==> src/rtl/uart_tx_if.sv <==
// rtl/uart_tx_if.sv - request/config/serial bundle between the register block and uart_tx
interface uart_tx_if;
    logic [1:0] data_bit_num;
    logic       stop_bit_num;
    logic       parity_en;
    logic       parity_type;
    logic [7:0] tx_data;
    logic       tx_start;
    logic       tx_ready;
    logic       tx_done;
    logic       tx;
    logic       cts_n;

    modport master (
        output data_bit_num, stop_bit_num, parity_en, parity_type, tx_data, tx_start, cts_n,
        input  tx_ready, tx_done, tx
    );

    modport slave (
        input  data_bit_num, stop_bit_num, parity_en, parity_type, tx_data, tx_start, cts_n,
        output tx_ready, tx_done, tx
    );
endinterface

==> src/rtl/uart_tx.sv <==
// rtl/uart_tx.sv - UART transmitter, 5..8 data bits, optional parity, 1/2 stop bits
// Optional flow control: define UART_TX_CTS_EN to gate frame start on cts_n.
module uart_tx #(
    parameter int BAUD_DIV = 16
) (
    input  logic     clk,
    input  logic     reset,
    uart_tx_if.slave bus
);
    localparam int CW = (BAUD_DIV > 1) ? $clog2(BAUD_DIV) : 1;
    localparam logic [CW-1:0] BAUD_LAST = CW'(BAUD_DIV - 1);

    typedef enum logic [2:0] {
        S_IDLE,
        S_START,
        S_DATA,
        S_PARITY,
        S_STOP
    } state_t;

    state_t        state_q, state_d;
    logic [CW-1:0] baud_q, baud_d;
    logic [7:0]    shift_q, shift_d;
    logic [2:0]    bit_q, bit_d;
    logic [2:0]    last_bit_q, last_bit_d;
    logic          stop2_q, stop2_d;
    logic          par_en_q, par_en_d;
    logic          par_bit_q, par_bit_d;
    logic          tx_q, tx_d;
    logic          ready_q, ready_d;
    logic          done_q, done_d;

    logic [7:0] mask;
    logic       data_xor;
    logic       accept;
    logic       bit_end;

`ifdef UART_TX_CTS_EN
    assign bus.tx_ready = ready_q & ~bus.cts_n;
`else
    logic cts_n_unused;
    assign cts_n_unused = bus.cts_n;
    assign bus.tx_ready = ready_q;
`endif

    assign bus.tx      = tx_q;
    assign bus.tx_done = done_q;
    assign accept      = bus.tx_start & bus.tx_ready;
    assign bit_end     = (baud_q == BAUD_LAST);

    always_comb begin
        case (bus.data_bit_num)
            2'b00:   mask = 8'h1F;
            2'b01:   mask = 8'h3F;
            2'b10:   mask = 8'h7F;
            default: mask = 8'hFF;
        endcase
    end

    assign data_xor = ^(bus.tx_data & mask);

    always_comb begin
        state_d    = state_q;
        baud_d     = baud_q + CW'(1);
        shift_d    = shift_q;
        bit_d      = bit_q;
        last_bit_d = last_bit_q;
        stop2_d    = stop2_q;
        par_en_d   = par_en_q;
        par_bit_d  = par_bit_q;
        tx_d       = tx_q;
        ready_d    = ready_q;
        done_d     = 1'b0;

        case (state_q)
            S_IDLE: begin
                tx_d    = 1'b1;
                ready_d = 1'b1;
                baud_d  = '0;
                if (accept) begin
                    // Snapshot everything so mid-frame input changes cannot leak in.
                    state_d    = S_START;
                    tx_d       = 1'b0;
                    ready_d    = 1'b0;
                    shift_d    = bus.tx_data;
                    bit_d      = '0;
                    last_bit_d = {1'b1, bus.data_bit_num};
                    stop2_d    = bus.stop_bit_num;
                    par_en_d   = bus.parity_en;
                    par_bit_d  = bus.parity_type ? data_xor : ~data_xor;
                end
            end
            S_START: begin
                if (bit_end) begin
                    state_d = S_DATA;
                    baud_d  = '0;
                    tx_d    = shift_q[0];
                    shift_d = shift_q >> 1;
                    bit_d   = '0;
                end
            end
            S_DATA: begin
                if (bit_end) begin
                    baud_d = '0;
                    if (bit_q == last_bit_q) begin
                        bit_d = '0;
                        if (par_en_q) begin
                            state_d = S_PARITY;
                            tx_d    = par_bit_q;
                        end else begin
                            state_d = S_STOP;
                            tx_d    = 1'b1;
                        end
                    end else begin
                        tx_d    = shift_q[0];
                        shift_d = shift_q >> 1;
                        bit_d   = bit_q + 3'd1;
                    end
                end
            end
            S_PARITY: begin
                if (bit_end) begin
                    state_d = S_STOP;
                    baud_d  = '0;
                    tx_d    = 1'b1;
                    bit_d   = '0;
                end
            end
            S_STOP: begin
                tx_d = 1'b1;
                if (bit_end) begin
                    baud_d = '0;
                    if (stop2_q && (bit_q == 3'd0)) begin
                        bit_d = 3'd1;
                    end else begin
                        // Ready rises with done so a held request starts the next frame at once.
                        state_d = S_IDLE;
                        done_d  = 1'b1;
                        ready_d = 1'b1;
                    end
                end
            end
            default: begin
                state_d = S_IDLE;
                tx_d    = 1'b1;
                baud_d  = '0;
            end
        endcase
    end

    always_ff @(posedge clk) begin
        if (reset) begin
            state_q    <= S_IDLE;
            baud_q     <= '0;
            shift_q    <= '0;
            bit_q      <= '0;
            last_bit_q <= '0;
            stop2_q    <= 1'b0;
            par_en_q   <= 1'b0;
            par_bit_q  <= 1'b0;
            tx_q       <= 1'b1;
            ready_q    <= 1'b0;
            done_q     <= 1'b0;
        end else begin
            state_q    <= state_d;
            baud_q     <= baud_d;
            shift_q    <= shift_d;
            bit_q      <= bit_d;
            last_bit_q <= last_bit_d;
            stop2_q    <= stop2_d;
            par_en_q   <= par_en_d;
            par_bit_q  <= par_bit_d;
            tx_q       <= tx_d;
            ready_q    <= ready_d;
            done_q     <= done_d;
        end
    end
endmodule
==> src/flat_wrapper.sv <==
// flat-port wrapper written by rule: the top's interface ports become plain ports
module uart_tx_flat 
#(
    parameter int BAUD_DIV = 16
)
  (clk, reset, bus_data_bit_num, bus_stop_bit_num, bus_parity_en, bus_parity_type, bus_tx_data, bus_tx_start, bus_cts_n, bus_tx_ready, bus_tx_done, bus_tx);
  uart_tx_if bus_i ();
  input  logic clk;
  input  logic reset;
  input wire logic [$bits(bus_i.data_bit_num)-1:0] bus_data_bit_num;
  input wire logic [$bits(bus_i.stop_bit_num)-1:0] bus_stop_bit_num;
  input wire logic [$bits(bus_i.parity_en)-1:0] bus_parity_en;
  input wire logic [$bits(bus_i.parity_type)-1:0] bus_parity_type;
  input wire logic [$bits(bus_i.tx_data)-1:0] bus_tx_data;
  input wire logic [$bits(bus_i.tx_start)-1:0] bus_tx_start;
  input wire logic [$bits(bus_i.cts_n)-1:0] bus_cts_n;
  output wire logic [$bits(bus_i.tx_ready)-1:0] bus_tx_ready;
  output wire logic [$bits(bus_i.tx_done)-1:0] bus_tx_done;
  output wire logic [$bits(bus_i.tx)-1:0] bus_tx;
  assign bus_i.data_bit_num = bus_data_bit_num;
  assign bus_i.stop_bit_num = bus_stop_bit_num;
  assign bus_i.parity_en = bus_parity_en;
  assign bus_i.parity_type = bus_parity_type;
  assign bus_i.tx_data = bus_tx_data;
  assign bus_i.tx_start = bus_tx_start;
  assign bus_i.cts_n = bus_cts_n;
  assign bus_tx_ready = bus_i.tx_ready;
  assign bus_tx_done = bus_i.tx_done;
  assign bus_tx = bus_i.tx;
  uart_tx #(.BAUD_DIV(BAUD_DIV)) u_core (.clk(clk), .reset(reset), .bus(bus_i));
endmodule
==> config.mk <==
export PLATFORM = asap7
export DESIGN_NAME = uart_tx_flat
export DESIGN_NICKNAME = d
export VERILOG_FILES = /design/src/rtl/uart_tx_if.sv /design/src/rtl/uart_tx.sv /design/src/flat_wrapper.sv
export SDC_FILE = /design/constraint.sdc
export NUM_CORES = 1
export LEC_CHECK = 0
export BUFFER_PORTS_ARGS = -buffer_cell BUFx2_ASAP7_75t_R
export CELL_PAD_IN_SITES_DETAIL_PLACEMENT = 0
export CELL_PAD_IN_SITES_GLOBAL_PLACEMENT = 1
export CORE_AREA = 1 1 8.4 8.6
export CORNER = BC
export CTS_CLUSTER_DIAMETER = 5
export DETAILED_ROUTE_END_ITERATION = 10
export DIE_AREA = 0 0 9.4 9.6
export PLACE_DENSITY = 0.85
export SLEW_MARGIN = 30
export SYNTH_ARGS = -nofsm -noshare
export SYNTH_HDL_FRONTEND = slang
export SYNTH_SLANG_ARGS = --single-unit
==> constraint.sdc <==
# times in ps, capacitances in fF
create_clock -name clk -period 560 [get_ports clk]
set_input_delay 84 -clock clk [delete_from_list [all_inputs] [get_ports clk]]
set_output_delay 84 -clock clk [all_outputs]
set_load 0.5 [all_outputs]
==> impl_metrics.json, run 1 <==
{
  "status": "finished clean",
  "ys_seq_elements": 27,
  "grt_usage_pct": 5.910,
  "peakVddDrop_mv": 2.074,
  "cts_hold_buf": 0,
  "skew_ps": 3.861,
  "register_area_um2": 7.873,
  "synth_area_per_cell_um2": 0.1263,
  "yosys.area.top_type_share_pct": 31.80,
  "insertion_delay_ps": 39,
  "dr_wl_m4_um": 30,
  "multi_input_area_um2": 14.62,
  "tritoncts": "done",
  "synthToLayoutAreaGrowth_pct": 9.775,
  "path_class": "reg -> reg",
  "leakage_uw": 0.01772,
  "cts_buffers": 3,
  "pin_count": 20,
  "fillers": 294,
  "min_period_over_period_pct": 43.91,
  "htreeDepth": 1,
  "netlist_area_um2": 24.76,
  "slowest_delay_ps": 67,
  "yosysWarnings": 1,
  "detail-route-antenna-nets": 0,
  "nNetsFinal": 225,
  "viasPerCell": 6.402,
  "power_density_nw_per_um2": 6307,
  "gp_congestion": 0.5248,
  "final-max-slew-violation-count": 0,
  "route.detailed.drc": 0,
  "fin_setup_tns_ps": 0,
  "first_iter_violations": 23,
  "drive_gt1_share_pct": 40.10,
  "finalSetupViolations": 0,
  "first_pass_iters": 2,
  "post_cts_resized": 0,
  "hpwl_um": 295.6,
  "crit_required_ps": 591,
  "synth_area_leaders": "DFFHQNx1, OA211x2, NAND2x1",
  "cp_cell_sequence": "INVx1 > OR4x1 > OA211x2 > OR5x1 > OAI21x1",
  "synth_cells": 196,
  "core-area_um2": 53.54,
  "wl_m2_um": 173,
  "maxSlewHeadroom_pct": 70.54,
  "synthArstFlopShare_pct": 0,
  "yosysTopAreaCell": "DFFHQNx1",
  "antenna_cells": 0,
  "grt_max_degree": 21,
  "final_hold_viol_count": 0,
  "clock_path_buffers": 2,
  "cts_setup_buffers": 0,
  "cts.sinks": 27,
  "arrival_ps": 277,
  "die_y_um": 9.600,
  "max_freq_ghz": 4.067,
  "port_buffers": 18,
  "wl_per_cell_um": 1.529,
  "hold_class": "reg -> reg",
  "cts.clk_slew.worst_paths_ps": 37,
  "final_cell_mix": "DFFHQNx1, INVx1, BUFx2",
  "worst_pin_slew_ps": 94.28,
  "fp-row-count": 27,
  "num_vias": 1671,
  "cp_max_fo": 11,
  "totalWireLength_um": 399,
  "wl_m3_um": 183,
  "gr-total-overflow": 0,
  "die_x_um": 9.400,
  "period_minus_slack_ps": 245.9,
  "drv_cap": 0,
  "grt_pass1_vias": 1615,
  "synth_nets": 213,
  "startpoint_type": "flip-flop",
  "ys.flop_type": "DFFHQNx1",
  "p_total_uw": 171.4,
  "synth.distinct_cells": 34,
  "final_common_cell": "DFFHQNx1",
  "rsz0062_at_grt": "no",
  "clockRootBuffer": "BUFx2",
  "seq_area_frac_synth_pct": 31.80,
  "crit_slowest_cell": "DFFHQNx1",
  "cp-end-kind": "flip-flop",
  "start_util_pct": 46.24,
  "die-area_um2": 90.24,
  "grt_pass1_wl_um": 690
}
## power by group
part | switching [µW] | internal [µW] | total (µW)
clock network | 24.2 | 31.3 | 55.5
logic | 14.9 | 19.1 | 34.1
registers | 3.82 | 78.0 | 81.9
## per-stage QoR
| stage | setup WS (ps) | util (%) | hold slack, ps | cells | instance area (µm²) |
|---|---|---|---|---|---|
| 5_1_grt | 306.5 | 50.76 | 40.14 | 261 | 27.18 |
| 3_3_place_gp | 296.9 | 49.54 | 36.21 | 257 | 26.52 |
| 2_1_floorplan | 323.8 | - | 34.91 | 196 | 24.76 |
| 3_5_place_dp | 296.4 | 49.54 | 37.04 | 257 | 26.52 |
| 6_report | 314.1 | 50.76 | 38.60 | 261 | 27.18 |
| 4_1_cts | 316.6 | 50.76 | 38.84 | 261 | 27.18 |
## cells in the mapped netlist, types with 4 or more instances
library cell,count
OR3x1,15
AND2x2,13
OR4x1,5
BUFx2,5
DFFHQNx1,27
XOR2x2,6
AOI21x1,6
OA21x2,9
AO21x1,6
OA211x2,15
INVx1,26
NAND2x1,17
BUFx6f,4
AND3x1,4
XNOR2x2,5
## sequential cells by signal (all words and copies together), names as in the netlist
register and flops:
u_core.par_en_q 1, u_core.par_bit_q 1, u_core.shift_q 8, u_core.bus.tx_ready 1, u_core.bus.tx_done 1, u_core.stop2_q 1
u_core.bit_q 3, u_core.state_q 3, u_core.last_bit_q 3, u_core.bus.tx 1, u_core.baud_q 4
## kinds of logic after synthesis
logic type      Yosys count  synth area share [%]
simple gates             73                 27.80
flops                    27                 31.80
compound gates           48                 24.15
xor+xnor                 11                 7.126
buf+inv                  37                 9.128
## layout make-up
| cell class | instances | area share [%] |
|---|---|---|
| Timing Repair Buffer | 18 | 4.828 |
| Sequential cell | 27 | 28.97 |
| Tap cell | 54 | 5.794 |
| Inverter | 26 | 4.185 |
| Multi-Input combinational cell | 132 | 53.81 |
| Clock buffer | 4 | 2.414 |
## worst paths after layout
kind | startpoint | to | slack, ps | depth (start not counted)
hold reg to reg | u_core.baud_q[3] | u_core.baud_q[3] | 39 | 1
setup / recovery | u_core.state_q[2] | u_core.bit_q[1] | 314 | 5
setup reg to reg | u_core.state_q[2] | u_core.bit_q[1] | 314 | 5
hold / removal | u_core.baud_q[3] | u_core.baud_q[3] | 39 | 1
## critical path: cells and delay by family, from the launching register on
family / cells / cell delay [ps]
AND/OR/NAND/NOR: 2 / 86
flip-flops: 1 / 67
AO/OA/AOI/OAI: 2 / 55
buffers and inverters: 1 / 25
## routing by layer
layer | global-route usage, % | vias up | share of wire [%]
M7 | 0 | - | 0
M6 | 0 | 0 | 0
M5 | 1.899 | 0 | 2.8
M4 | 1.597 | 10 | 7.5
M3 | 11.19 | 69 | 46
M2 | 14.05 | 891 | 43
M1 | - | 701 | -
(Power assumes the default switching activity.)
==> run 2, diff against run 1 <==
--- a/config.mk
+++ b/config.mk
@@ -8,12 +8,12 @@
 export BUFFER_PORTS_ARGS = -buffer_cell BUFx2_ASAP7_75t_R
 export CELL_PAD_IN_SITES_DETAIL_PLACEMENT = 0
 export CELL_PAD_IN_SITES_GLOBAL_PLACEMENT = 1
-export CORE_AREA = 1 1 8.4 8.6
+export CORE_AREA = 1 1 8.8 9
 export CORNER = BC
 export CTS_CLUSTER_DIAMETER = 5
 export DETAILED_ROUTE_END_ITERATION = 10
-export DIE_AREA = 0 0 9.4 9.6
-export PLACE_DENSITY = 0.85
+export DIE_AREA = 0 0 9.8 10
+export PLACE_DENSITY = 0.81
 export SLEW_MARGIN = 30
 export SYNTH_ARGS = -nofsm -noshare
 export SYNTH_HDL_FRONTEND = slang
==> constraint.sdc (replaced) <==
# times in ps, capacitances in fF
create_clock -name clk -period 220 [get_ports clk]
set_input_delay 33 -clock clk [delete_from_list [all_inputs] [get_ports clk]]
set_output_delay 33 -clock clk [all_outputs]
set_load 0.5 [all_outputs]
==> impl_metrics.json, run 2 (synthesized netlist as in run 1, its figures left out) <==
{
  "final_cell_mix": "DFFHQNx1, INVx1, BUFx2",
  "maxSlewHeadroom_pct": 82.11,
  "rsz0062_at_grt": "no",
  "grt_usage_pct": 5.391,
  "final-max-slew-violation-count": 0,
  "crit_path_start": "u_core.baud_q[2]",
  "insertion_delay_ps": 39,
  "hold_class": "in -> reg",
  "peakVddDrop_mv": 3.246,
  "die_y_um": 10,
  "leakage_uw": 0.01885,
  "r2r_slack_ps": 10,
  "cts.sinks": 27,
  "layout_setup_ws_ps": 10.36,
  "path_class": "reg -> reg",
  "route.detailed.drc": 0,
  "crit_required_ps": 248,
  "die-area_um2": 98.00,
  "drive_gt1_share_pct": 43.12,
  "period_minus_slack_ps": 209.6,
  "first_pass_iters": 3,
  "final_common_cell": "DFFHQNx1",
  "num_vias": 1741,
  "cp_cell_sequence": "OR4x1 > OR3x1 > OA211x2 > OR5x1 > OAI21x1",
  "pin_count": 20,
  "grt_max_degree": 16,
  "gp_congestion": 0.5453,
  "biggestRegsByFlops": "u_core.shift_q (8), u_core.baud_q (4)",
  "skew_ps": 4.357,
  "grt_pass1_wl_um": 697,
  "port_buffers": 18,
  "largest_register_ffs": 8,
  "hpwl_um": 319.8,
  "crit_slowest_cell": "DFFHQNx1",
  "cts.clk_slew.worst_paths_ps": 36,
  "drv_cap": 0,
  "max_freq_ghz": 4.770,
  "finalSetupViolations": 0,
  "start_util_pct": 40.95,
  "die_x_um": 9.800,
  "fp-row-count": 29,
  "nNetsFinal": 236,
  "cp_num_buf_inv": 0,
  "min_period_over_period_pct": 95.29,
  "totalWireLength_um": 410,
  "detail-route-antenna-nets": 0,
  "first_iter_violations": 46,
  "grt_pass1_vias": 1571,
  "dpl_worst_slack_ps": 15.62,
  "cts_buffers": 3,
  "clockRootBuffer": "BUFx2",
  "viasPerCell": 6.308,
  "top_register": "u_core.shift_q",
  "worst_pin_slew_ps": 57.26,
  "tritoncts": "done",
  "slowest_delay_ps": 50,
  "rr_startpoint": "u_core.baud_q[2]",
  "critPathTopFamily": "simple AND/OR/NAND/NOR gates",
  "power_density_nw_per_um2": 14520,
  "clock_path_buffers": 2,
  "htreeDepth": 1,
  "synthToLayoutAreaGrowth_pct": 13.31,
  "startpoint_type": "flip-flop",
  "post_cts_resized": 0,
  "fin_setup_tns_ps": 0,
  "hold_path_startpoint": "bus_tx_data[7]",
  "cts_setup_buffers": 0,
  "antenna_cells": 0,
  "wl_per_cell_um": 1.486,
  "final_hold_viol_count": 0,
  "core-area_um2": 60.46,
  "gr-total-overflow": 0,
  "cp_max_fo": 8,
  "status": "finished clean",
  "arrival_ps": 238,
  "cp-end-kind": "flip-flop",
  "cts_hold_buf": 0
}
==> run 2: cell count changes in the layout (fill, tap and decap cells not counted), sizes merged <==
cell / change
BUF: +11
==> run 2: area by class of cell <==
class / instances / area, µm²
multi-input combinational: 132 / 14.62
inverter: 26 / 1.137
sequential: 27 / 7.873
timing repair buffer: 29 / 2.274
tap: 58 / 1.691
fill: 327 / 32.41
clock buffer: 4 / 0.4520
==> run 2: path summary, 6_finish.rpt <==
kind                                          end  cells after the start
worst min-delay path            u_core.shift_q[7]                      2
worst max register to register    u_core.bit_q[1]                      5
worst min register to register   u_core.baud_q[3]                      1
worst max-delay path              u_core.bit_q[1]                      5
==> run 2: power breakdown <==
part	switching [µW]	internal [µW]	total (µW)
Sequential	8.12	199	207
Combinational	40.3	51.6	91.9
Clock	58.7	49.8	109
==> run 2: through the flow <==
step	utilization, %	hold WS [ps]	std cells	total power (µW)	instance area (µm²)
global route	46.39	10.74	276	418.0	28.05
CTS	46.39	11.71	276	409.3	28.05
finish	46.39	12.28	276	407.2	28.05
detailed placement	45.65	36.63	272	306.0	27.60
global placement	45.65	36.08	272	305.7	27.60
floorplan	-	34.91	196	291.8	24.76
==> run 2: layer usage <==
metal  GRT usage [%]  wire length [µm]  up-vias
M5             1.400                 7        0
M3             9.994               188       70
M7                 0                 0        -
M6                 0                 0        0
M1                 -                 -      723
M4             1.684                30        9
M2             13.11               185      939
